===== config.mk =====
export PLATFORM = ihp-sg13g2
export DESIGN_NAME = mips_multicycle_control
export DESIGN_NICKNAME = d
export VERILOG_FILES = /design/src/rtl/mips_multicycle_control.sv
export SDC_FILE = /design/constraint.sdc
export NUM_CORES = 1
export LEC_CHECK = 0
export CORE_AREA = 20 20 83 86
export DETAILED_ROUTE_END_ITERATION = 10
export DIE_AREA = 0 0 103 106
export DONT_BUFFER_PORTS = 1
export HOLD_SLACK_MARGIN = 0.03
export PLACE_DENSITY_LB_ADDON = 0.25
export SLEW_MARGIN = 10
export SYNTH_ARGS = -nofsm -noshare
export SYNTH_HDL_FRONTEND = slang
export SYNTH_SLANG_ARGS = --single-unit

===== constraint.sdc =====
create_clock -name clk -period 2.1 [get_ports clk]
set_input_delay 0.21 -clock clk [delete_from_list [all_inputs] [get_ports clk]]
set_output_delay 0.21 -clock clk [all_outputs]
set_load 0.05 [all_outputs]

===== src/rtl/mips_multicycle_control.sv =====
// Main control FSM for the multicycle MIPS datapath.
// Sequences fetch/decode/execute/memory/writeback and drives the datapath
// selects and write enables. It also waits on a variable-latency memory and
// aborts to FETCH with a sticky error if an access takes too long.
module mips_multicycle_control #(
  parameter int MEM_TIMEOUT = 16,
  parameter int CNT_W       = 5
) (
  input  logic       clk,
  input  logic       rst,
  input  logic [5:0] Op,
  input  logic       Zero,
  input  logic       Mem_Ready,
  output logic       Mem_Req,
  output logic       IorD,
  output logic       MemWrite,
  output logic       IRWrite,
  output logic       RegDst,
  output logic       MemtoReg,
  output logic       RegWrite,
  output logic       ALUSrcA,
  output logic [1:0] ALUSrcB,
  output logic [1:0] ALU_Op,
  output logic [1:0] PCSrc,
  output logic       PCEn,
  output logic       Illegal_Op,
  output logic       Mem_Err,
  output logic [3:0] State
);

  localparam logic [3:0] S_FETCH    = 4'd0;
  localparam logic [3:0] S_DECODE   = 4'd1;
  localparam logic [3:0] S_MEMADR   = 4'd2;
  localparam logic [3:0] S_MEMRD    = 4'd3;
  localparam logic [3:0] S_MEMWB    = 4'd4;
  localparam logic [3:0] S_MEMWR    = 4'd5;
  localparam logic [3:0] S_EXECUTE  = 4'd6;
  localparam logic [3:0] S_ALUWB    = 4'd7;
  localparam logic [3:0] S_BRANCH   = 4'd8;
  localparam logic [3:0] S_ADDIEXEC = 4'd9;
  localparam logic [3:0] S_ADDIWB   = 4'd10;
  localparam logic [3:0] S_JUMP     = 4'd11;

  localparam logic [5:0] OP_RTYPE = 6'b000000;
  localparam logic [5:0] OP_LW    = 6'b100011;
  localparam logic [5:0] OP_SW    = 6'b101011;
  localparam logic [5:0] OP_BEQ   = 6'b000100;
  localparam logic [5:0] OP_ADDI  = 6'b001000;
  localparam logic [5:0] OP_J     = 6'b000010;

  // Counter value seen on the last tolerated wait cycle; only used when
  // the timeout is enabled.
  localparam logic [CNT_W-1:0] TO_LAST = CNT_W'(MEM_TIMEOUT - 1);

  logic [3:0]       r_state;
  logic [3:0]       w_state_next;
  logic [CNT_W-1:0] r_cnt;
  logic [CNT_W-1:0] w_cnt_next;
  logic             r_mem_err;

  logic w_mem_state;
  logic w_timeout;
  logic w_mem_req;
  logic w_mem_write;
  logic w_ir_write;
  logic w_reg_write;
  logic w_pc_write;
  logic w_branch;
  logic w_illegal;

  assign w_mem_state = (r_state == S_FETCH) || (r_state == S_MEMRD) || (r_state == S_MEMWR);
  assign w_timeout   = (MEM_TIMEOUT != 0) && w_mem_state && !Mem_Ready && (r_cnt == TO_LAST);

  // Moore decode of the current state plus next-state selection.
  always_comb begin
    w_state_next = S_FETCH;
    w_mem_req    = 1'b0;
    IorD         = 1'b0;
    w_mem_write  = 1'b0;
    w_ir_write   = 1'b0;
    RegDst       = 1'b0;
    MemtoReg     = 1'b0;
    w_reg_write  = 1'b0;
    ALUSrcA      = 1'b0;
    ALUSrcB      = 2'b00;
    ALU_Op       = 2'b00;
    PCSrc        = 2'b00;
    w_pc_write   = 1'b0;
    w_branch     = 1'b0;
    w_illegal    = 1'b0;
    case (r_state)
      S_FETCH: begin
        w_mem_req    = 1'b1;
        ALUSrcB      = 2'b01;
        w_ir_write   = Mem_Ready;
        w_pc_write   = Mem_Ready;
        w_state_next = Mem_Ready ? S_DECODE : S_FETCH;
      end
      S_DECODE: begin
        ALUSrcB = 2'b11;
        case (Op)
          OP_LW, OP_SW: w_state_next = S_MEMADR;
          OP_RTYPE:     w_state_next = S_EXECUTE;
          OP_BEQ:       w_state_next = S_BRANCH;
          OP_ADDI:      w_state_next = S_ADDIEXEC;
          OP_J:         w_state_next = S_JUMP;
          default: begin
            w_illegal    = 1'b1;
            w_state_next = S_FETCH;
          end
        endcase
      end
      S_MEMADR: begin
        ALUSrcA      = 1'b1;
        ALUSrcB      = 2'b10;
        w_state_next = (Op == OP_SW) ? S_MEMWR : S_MEMRD;
      end
      S_MEMRD: begin
        w_mem_req    = 1'b1;
        IorD         = 1'b1;
        w_state_next = Mem_Ready ? S_MEMWB : S_MEMRD;
      end
      S_MEMWB: begin
        MemtoReg    = 1'b1;
        w_reg_write = 1'b1;
      end
      S_MEMWR: begin
        w_mem_req    = 1'b1;
        IorD         = 1'b1;
        w_mem_write  = 1'b1;
        w_state_next = Mem_Ready ? S_FETCH : S_MEMWR;
      end
      S_EXECUTE: begin
        ALUSrcA      = 1'b1;
        ALU_Op       = 2'b10;
        w_state_next = S_ALUWB;
      end
      S_ALUWB: begin
        RegDst      = 1'b1;
        w_reg_write = 1'b1;
      end
      S_BRANCH: begin
        ALUSrcA  = 1'b1;
        ALU_Op   = 2'b01;
        PCSrc    = 2'b01;
        w_branch = 1'b1;
      end
      S_ADDIEXEC: begin
        ALUSrcA      = 1'b1;
        ALUSrcB      = 2'b10;
        w_state_next = S_ADDIWB;
      end
      S_ADDIWB: begin
        w_reg_write = 1'b1;
      end
      S_JUMP: begin
        PCSrc      = 2'b10;
        w_pc_write = 1'b1;
      end
      default: w_state_next = S_FETCH;
    endcase
    if (w_timeout) begin
      w_state_next = S_FETCH;
    end
  end

  // Wait counter restarts on every state change (including a timeout
  // re-entry into FETCH) and counts cycles spent waiting on memory.
  always_comb begin
    w_cnt_next = r_cnt;
    if (w_timeout || (w_state_next != r_state)) begin
      w_cnt_next = '0;
    end else if (w_mem_state && !Mem_Ready) begin
      w_cnt_next = r_cnt + CNT_W'(1);
    end
  end

  // State, wait counter and sticky timeout flag.
  always_ff @(posedge clk) begin
    if (rst) begin
      r_state   <= S_FETCH;
      r_cnt     <= '0;
      r_mem_err <= 1'b0;
    end else begin
      r_state   <= w_state_next;
      r_cnt     <= w_cnt_next;
      r_mem_err <= r_mem_err | w_timeout;
    end
  end

  // Enables are suppressed during reset, and writes are suppressed on the
  // cycle a memory access is abandoned.
  assign Mem_Req    = w_mem_req & ~rst;
  assign MemWrite   = w_mem_write & ~w_timeout & ~rst;
  assign IRWrite    = w_ir_write & ~w_timeout & ~rst;
  assign RegWrite   = w_reg_write & ~rst;
  assign PCEn       = (w_pc_write | (w_branch & Zero)) & ~w_timeout & ~rst;
  assign Illegal_Op = w_illegal & ~rst;
  assign Mem_Err    = r_mem_err;
  assign State      = r_state;

endmodule


# --- Word-level counts from Yosys, hierarchy flattened ---
# Cells that the tools add are included.
classes:
  n_reduce_logical: 16
  n_addsub: 1
  mux: 22
  bitwise_logic: 14
  n_eq_ne: 18
op_table:
  columns: ["operator", "count"]
  rows:
  - ["$pmux W4 S7", 1]
  - ["$pmux W4 S5", 1]
  - ["$eq A4 B3 Y1 const B", 4]
  - ["$eq A4 B4 Y1 const B", 4]
  - ["$eq A6 B6 Y1 const B", 2]
  - ["$mux W1", 12]
  - ["$and A1 B1 Y1", 10]
  - ["$mux W3", 3]
  - ["$eq A4 B2 Y1 const B", 2]
  - ["$pmux W2 S2", 2]
  - ["$reduce_or A2 Y1", 4]
  - ["$eq A6 B2 Y1 const B", 1]
  - ["$eq A6 B3 Y1 const B", 1]
  - ["$eq A6 B4 Y1 const B", 1]
  - ["$logic_not A6 Y1", 1]
  - ["$pmux W2 S3", 1]
  - ["$reduce_or A3 Y1", 2]
  - ["$reduce_or A6 Y1", 1]
  - ["$add A5 B1 Y5 const B", 1]
  - ["$eq A5 B4 Y1 const B", 1]
  - ["$eq A4 B1 Y1 const B", 1]
  - ["$logic_not A4 Y1", 1]
  - ["$mux W4", 1]
  - ["$ne A4 B4 Y1", 1]
  - ["7 further kinds", 12]
word_totals:
  output_inout_bits: 21
  regBits: 10
  in_bits: 10
  word_cells: 74

# --- Depth between registers and ports, before layout ---
# Gate-level depths: netlist of run 1.
depth:
  word_depth: 9
  ltp_mapped: 8
  mapped_depth_nobuf: 6

# --- Least setup slack after synthesis of run 1 ---
# No wires, ideal clock.
synth_path:
  kind: "reg-to-output"
  start: "reg r_state[3] (netlist: State[3])"
  end: "out RegWrite"
  path_stages_with_launch: 7
  n_path_buf: 2
  required_time_ns: 1.890
  arrival_ns: 1.533
  setup_slack_ns: 0.357
  path_cell_list: "dfrbpq_1 buf_2 buf_1 nand2b_1 nor2_1 a21oi_1 nor2_1"
synth_via:
  elab_chain_cells: 4
  elab_cells_between_ends: 6
  classes_between: "eq/ne (3); mux (1); bitwise (1); reduce/logical (1)"
synth_lines:
  columns: ["item", "line", "text"]
  rows:
  - ["from (decl)", "55", "logic [3:0] r_state;"]
  - ["from (signal assigned)", "185", "r_state <= w_state_next;"]
  - ["$eq A4 B4 Y1 / $eq A4 B3 Y1 (equally long branches)", "91", "case (r_state)"]
  - ["$reduce_or A3 Y1 (no line) *", null, null]
  - ["$mux W1 *", "91", null]
  - ["$and A1 B1 Y1 *", "196", "assign RegWrite = w_reg_write & ~rst;"]
  - ["to (decl)", "20", "output logic RegWrite,"]
# Every way passes the cells marked *; elsewhere a longest branch is shown, timed or not.

# --- Worst setup path in the final report of run 1 ---
layout_path:
  start: "reg r_state[2] (netlist: State[2])"
  end: "out MemWrite"
layout_via:
  elab_chain_cells: 8
  elab_cells_between_ends: 11
  classes_between: "eq/ne (2); mux (1); bitwise (3); reduce/logical (5)"
layout_lines:
  columns: ["item", "line", "text"]
  rows:
  - ["$eq A4 B2 Y1 / $logic_not A4 Y1 (equally long branches)", "71", "assign w_mem_state = (r_state == S_FETCH) || (r_state == S_MEMRD) || (r_state == S_MEMWR);"]
  - ["$logic_or A1 B1 Y1 (2 in a row)", "71", null]
  - ["$logic_and A1 B1 Y1 (2 in a row)", "72", "assign w_timeout = (MEM_TIMEOUT != 0) && w_mem_state && !Mem_Ready && (r_cnt == TO_LAST);"]
  - ["$not A1 Y1", "194", "assign MemWrite = w_mem_write & ~w_timeout & ~rst;"]
  - ["$and A1 B1 Y1 * (2 in a row)", "194", null]
  - ["to (decl)", "16", "output logic MemWrite,"]
# Marks and branches as above.

==> results of run 1 <==
[cells in the mapped netlist, types with 3 or more instances]
cell | count | area [µm²]
a21oi_1 | 7 | 63.5
nor2_1 | 18 | 131
nand2_1 | 12 | 87.1
and4_1 | 6 | 87.1
xor2_1 | 4 | 58.1
xnor2_1 | 4 | 58.1
o21ai_1 | 11 | 99.8
dfrbpq_1 | 10 | 490
a22oi_1 | 6 | 65.1
and2_1 | 4 | 36.3
a21o_1 | 3 | 38.1
nor2b_1 | 7 | 63.5
inv_1 | 9 | 49.0
nand3_1 | 6 | 54.4
buf_4 | 3 | 43.5
nand4_1 | 4 | 43.5
nor4_1 | 5 | 54.4
nor3_1 | 11 | 99.8
nand2b_1 | 4 | 36.3
[worst reg2reg max path, delay by kind of cell, from the launching register on]
kind                   cells  stage delay (ns)
buffers and inverters      3             0.47
AOI/OAI and AO/OA          2             0.28
DFF                        1             0.38
and+or+nand+nor            3             0.46
[worst max path at each step]
| stage | from | to | slack [ns] | cells after the start |
|---|---|---|---|---|
| after global routing | State[2] | MemWrite | 0.17 | 6 |
| after floorplan | State[3] | RegWrite | 0.36 | 6 |
| after CTS | State[2] | MemWrite | 0.28 | 6 |
| after detailed placement | State[2] | r_cnt[4] | 0.43 | 7 |
| final | State[2] | MemWrite | 0.29 | 6 |
| after global placement | State[2] | r_cnt[3] | 0.49 | 8 |
[area by class of cell]
type,count,area share
clock buffer,3,0.0133
tie,10,0.0354
multi-input combinational,125,0.616
inverter,9,0.0239
sequential,10,0.239
timing repair buffer,20,0.0725
[per-layer routing]
layer,up-vias,global-route usage,share of wire
Metal1,589,-,-
Metal4,0,0,0.025
Metal3,29,0.0889,0.48
Metal5,-,0,0
Metal2,541,0.149,0.50
[state kept, by name, indices dropped and copies added (netlist names)]
name     cells
r_cnt        5
Mem_Err      1
State        4
[power by group through the flow]
stage               sequential (mW)  clock, mW  combinational, mW
floorplan                     0.272          0             0.0678
global placement              0.270          0             0.0783
detailed placement            0.270          0             0.0804
CTS                           0.266     0.0683             0.0809
global route                  0.266     0.0759             0.0893
finish                        0.266     0.0661             0.0821
[per-stage QoR]
stage / hold WS (ns) / power, mW
2_1_floorplan: 0.263 / 0.340
3_3_place_gp: 0.268 / 0.348
3_5_place_dp: 0.270 / 0.351
4_1_cts: 0.0996 / 0.415
5_1_grt: 0.0842 / 0.431
6_report: 0.101 / 0.414
[kinds of logic after synthesis]
kind of cell | share of synthesized area
and+or+nand+nor | 0.417
AOI/OAI and AO/OA | 0.151
buffers and inverters | 0.0993
DFF | 0.250
xor gates and xnor gates | 0.0594
muxes | 0.0186
other | 0.00371
==> flow_metrics.py, run 1 <==
metrics = {
    "outcome": {
        "outcome": "completed",
    },
    "placement": {
        "hpwl_mm": 3.57,
        "place_ws_ns": 0.432,
        "place_area_um2": 2020,
        "numPortBuffers": 0,
        "place_congestion": 0.572,
        "place_inst": 174,
    },
    "timing": {
        "slew_headroom": 0.809,
        "setup_viol": 0,
        "slew_violations": 0,
        "rsz0062_at_grt": "no",
        "tns_ns": 0,
        "min_period_ns": 1.81,
        "skew_ns": 0.00592,
        "fin_crit_sh": 0.863,
        "drv_fanout": 0,
        "timing.final.ws_setup_ns": 0.287,
        "finalHoldViolations": 0,
        "fmax_ghz": 0.552,
        "worstMarginPinSlew_ns": 0.478,
    },
    "die": {
        "fp.dieH_um": 106,
        "initial_core_util": 0.518,
        "taps": 0,
        "pin_count": 31,
        "rows": 16,
        "die_x_um": 103,
        "dieArea_um2": 10900,
        "core_area_um2": 3770,
    },
    "worst_hold_path": {
        "hold_class": "in2reg",
        "hold_depth": 1,
        "holdPathEnd": "Mem_Err",
        "hp-start": "rst",
    },
    "setup_path": {
        "path_buf_inv": 1,
        "reg2reg_depth": 8,
        "cp.arrival_ns": 1.60,
        "cp_top_family": "simple AND/OR/NAND/NOR gates",
        "crit_chain": "nand3b_1, o21ai_1, nand3_1, nand2b_1, nor3_1, buf_1",
        "ff2ff_setup_slack_ns": 0.39,
        "crit_path_top_delay_cell": "dfrbpq_1",
        "worst_ep_required_time_ns": 1.89,
        "reg2reg_to": "r_cnt[3]",
        "critPathKind": "reg2out",
        "max_stage_delay_ns": 0.38,
        "startpoint_type": "flip-flop",
        "cp_max_fo": 6,
        "end_kind": "output port",
        "reg2reg_from": "State[2]",
    },
    "clock_network": {
        "clk_path_buf_depth": 2,
        "clk_latency_ns": 0.16,
        "cts_tree": "done",
        "cts-root-buf": "buf_2",
        "path_clk_slew_ns": 0.06,
        "post-cts-setup-buffer-count": 0,
        "cts_sinks": 10,
        "cts_buffers": 3,
        "ctsResizeCount": 0,
        "cts_htree_levels": 1,
        "hold_buffers": 0,
    },
    "global_routing": {
        "overflow": 0,
        "antenna_found_initial": 0,
        "grtUsageTotal": 0.0572,
        "grt_first_pass_wirelength_mm": 7.02,
        "grt_max_degree": 9,
        "grt_pass1_vias": 1119,
    },
    "synth": {
        "syn_area_per_cell_um2": 12.7,
        "yosys_warnings": 1,
        "syn-instance-count": 154,
        "synth_area_um2": 1960,
        "ys_seq_elements": 10,
        "yosysSeqAreaShare": 0.250,
        "synth_cell_type_count": 33,
        "synthFlopType": "dfrbpq_1",
    },
    "final_layout": {
        "final_core_util": 0.544,
        "multi_input_area_um2": 1260,
        "drive_gt1_frac": 0.0452,
        "area_growth_pct": 4.92,
        "fin_area_um2": 2050,
        "layout.area.seq_um2": 490,
        "fill_cells": 239,
        "final_cell_mix": "nor2_1 (18), buf_1 (18), nand2_1 (12)",
        "antenna_cells": 0,
        "nets": 189,
        "instances_no_fill": 177,
    },
    "detailed_routing": {
        "wl_metal2_mm": 2.14,
        "vias": 1159,
        "drt_iter0_drc": 59,
        "dr_wl_metal3_mm": 2.04,
        "ant_nets": 0,
        "finalWirelength_mm": 4.30,
        "drt_pass1_iterations": 4,
        "dr_wl_metal4_um": 108,
        "drc": 0,
        "via_per_inst": 6.55,
        "wl_per_cell_um": 24.3,
    },
    "power": {
        "p_int_uw": 315,
        "powerDensity_nw_per_um2": 202,
        "leakage_nw": 111,
        "pwr-share-seq": 0.642,
        "clockPowerShare": 0.159,
        "combinationalPowerShare": 0.198,
        "vdd_ir_drop_max_uv": 1270,
        "p_sw_uw": 99.5,
        "swShare": 0.240,
    },
    "flow_run": {
        "cap_violations": 0,
    },
}
Note: power is estimated with default switching activity, not from simulation.
==> run 2, diff against run 1 <==
- BUFFER_PORTS_ARGS: unset -> -buffer_cell sg13g2_buf_2
- CTS_CLUSTER_DIAMETER: unset -> 100
- DONT_BUFFER_PORTS: 1 -> unset
- clock period: 2.1 -> 1.98 ns (I/O delays scaled with it)
==> run 2 against run 1 <==
Net effect: first-iteration DRC count increased by 64%; sequential power increased by 6%; global-route usage increased by 0.14 points; worst hold slack improved by 0.12 ns; clock skew increased by 0.0049 ns; register-to-register slack improved by 0.02 ns; final cell count increased by 11%; critical path depth increased by 1; wire length increased by 3.7%; non-clock buffer count increased by 19; core utilization increased by 5.0 points; largest power group unchanged.
==> flow_metrics.py, run 2 (same netlist as run 1, synthesis figures left out) <==
metrics = {
    "outcome": {
        "outcome": "completed",
    },
    "clock_network": {
        "clk_path_buf_depth": 2,
        "clk_latency_ns": 0.17,
        "ctsResizeCount": 0,
        "hold_buffers": 0,
        "cts_tree": "done",
        "post-cts-setup-buffer-count": 0,
        "cts-root-buf": "buf_2",
        "cts_buffers": 3,
        "cts_htree_levels": 1,
        "cts_sinks": 10,
        "path_clk_slew_ns": 0.05,
    },
    "die": {
        "pin_count": 31,
        "die_x_um": 103,
        "dieArea_um2": 10900,
        "fp.dieH_um": 106,
        "taps": 0,
        "core_area_um2": 3770,
        "rows": 16,
        "initial_core_util": 0.518,
    },
    "final_layout": {
        "fin_area_um2": 2240,
        "largest_reg_flops": 5,
        "area_growth_pct": 14.7,
        "layout_commonest_cell": "buf_2",
        "drive_gt1_frac": 0.189,
        "fill_cells": 226,
        "nets": 208,
        "final_cell_mix": "buf_2 (34), nor2_1 (18), nand2_1 (12)",
        "regMostFlops": "r_cnt",
        "antenna_cells": 0,
        "final_core_util": 0.594,
    },
    "detailed_routing": {
        "vias": 1233,
        "dr_wl_metal4_um": 217,
        "wl_metal2_mm": 2.14,
        "via_per_inst": 6.29,
        "drc": 0,
        "drt_pass1_iterations": 4,
        "ant_nets": 0,
        "wl_per_cell_um": 22.7,
        "finalWirelength_mm": 4.46,
        "dr_wl_metal3_mm": 2.10,
        "drt_iter0_drc": 97,
    },
    "timing": {
        "setup_viol": 0,
        "skew_ns": 0.0108,
        "fin_crit_sh": 0.857,
        "finalHoldViolations": 0,
        "slew_violations": 0,
        "min_period_ns": 1.70,
        "worstMarginPinSlew_ns": 0.326,
        "tns_ns": 0,
        "fmax_ghz": 0.589,
        "drv_fanout": 0,
        "slew_headroom": 0.870,
        "rsz0062_at_grt": "no",
    },
    "setup_path": {
        "ff2ff_setup_slack_ns": 0.41,
        "startpoint_type": "flip-flop",
        "reg2reg_to": "r_cnt[4]",
        "worst_ep_required_time_ns": 1.78,
        "critPathKind": "reg2out",
        "cp.arrival_ns": 1.50,
        "reg2reg_depth": 6,
        "reg2reg_from": "State[0]",
        "end_kind": "output port",
        "cp_max_fo": 7,
    },
    "global_routing": {
        "grt_pass1_vias": 1247,
        "grt_max_degree": 9,
        "use_metal2": 0.150,
        "grt_first_pass_wirelength_mm": 7.23,
        "grtUsageTotal": 0.0587,
        "antenna_found_initial": 0,
        "use_metal3": 0.0928,
        "overflow": 0,
        "grt_use_metal4": 0,
        "gr-max-usage-layer": "Metal2",
    },
    "worst_hold_path": {
        "holdPathEnd": "Mem_Err",
        "hold_depth": 2,
        "hp-start": "rst",
        "hold_class": "in2reg",
    },
    "power": {
        "powerDensity_nw_per_um2": 205,
        "leakage_nw": 101,
        "vdd_ir_drop_max_uv": 1140,
    },
    "placement": {
        "place_congestion": 0.571,
        "place_area_um2": 2220,
        "hpwl_mm": 3.70,
        "numPortBuffers": 30,
    },
    "flow_run": {
        "cap_violations": 0,
    },
}
==> run 2: cell count changes in the layout (fill, tap and decap cells not counted) <==
cell	before	now
buf_2	5	34
buf_1	18	8
==> run 2: per-stage QoR <==
step                      setup slack, ns  power, mW  instances  hold WS [ns]
after floorplan                     0.249      0.360        163         0.251
after global routing                0.108      0.480        196         0.217
after global placement              0.477      0.386        193         0.291
after CTS                           0.275      0.462        196         0.213
after detailed placement            0.457      0.388        193         0.286
final                               0.282      0.459        196         0.220
==> run 2: report_power, final <==
part           internal (mW)  switching [mW]
logic                 0.0344          0.0686
clock network         0.0302          0.0435
registers              0.278         0.00431
==> run 2: how the worst max path moves through the flow <==
stage | to | cells after the start | from | slack [ns]
3_5_place_dp | r_cnt[0] | 7 | State[0] | 0.46
6_report | MemWrite | 7 | State[2] | 0.28
3_3_place_gp | MemWrite | 7 | State[2] | 0.48
5_1_grt | MemWrite | 7 | State[2] | 0.11
2_1_floorplan | RegWrite | 6 | State[3] | 0.25
4_1_cts | MemWrite | 7 | State[2] | 0.27
==> run 2: area by class of cell <==
| class | count | area, µm² | share of cell area |
|---|---|---|---|
| multi-input cells | 125 | 1260 | 0.564 |
| flip-flops and latches | 10 | 490 | 0.218 |
| repair buffers | 39 | 339 | 0.151 |
| tie cells | 10 | 72.6 | 0.0324 |
| inverters | 9 | 49.0 | 0.0218 |
| clock buffers | 3 | 27.2 | 0.0121 |
==> run 2: routing by layer <==
layer	share of wire	up-vias
Metal5	0	-
Metal4	0.049	0
Metal3	0.47	39
Metal2	0.48	569
Metal1	-	625
==> run 2: worst max-delay path: stages, from the launching register on <==
cell      delay (ns)
dfrbpq_1        0.27
buf_1           0.17
nand3b_1        0.11
o21ai_1         0.11
nand3_1         0.28
nand2b_1        0.19
nor3_1          0.07
buf_2           0.14
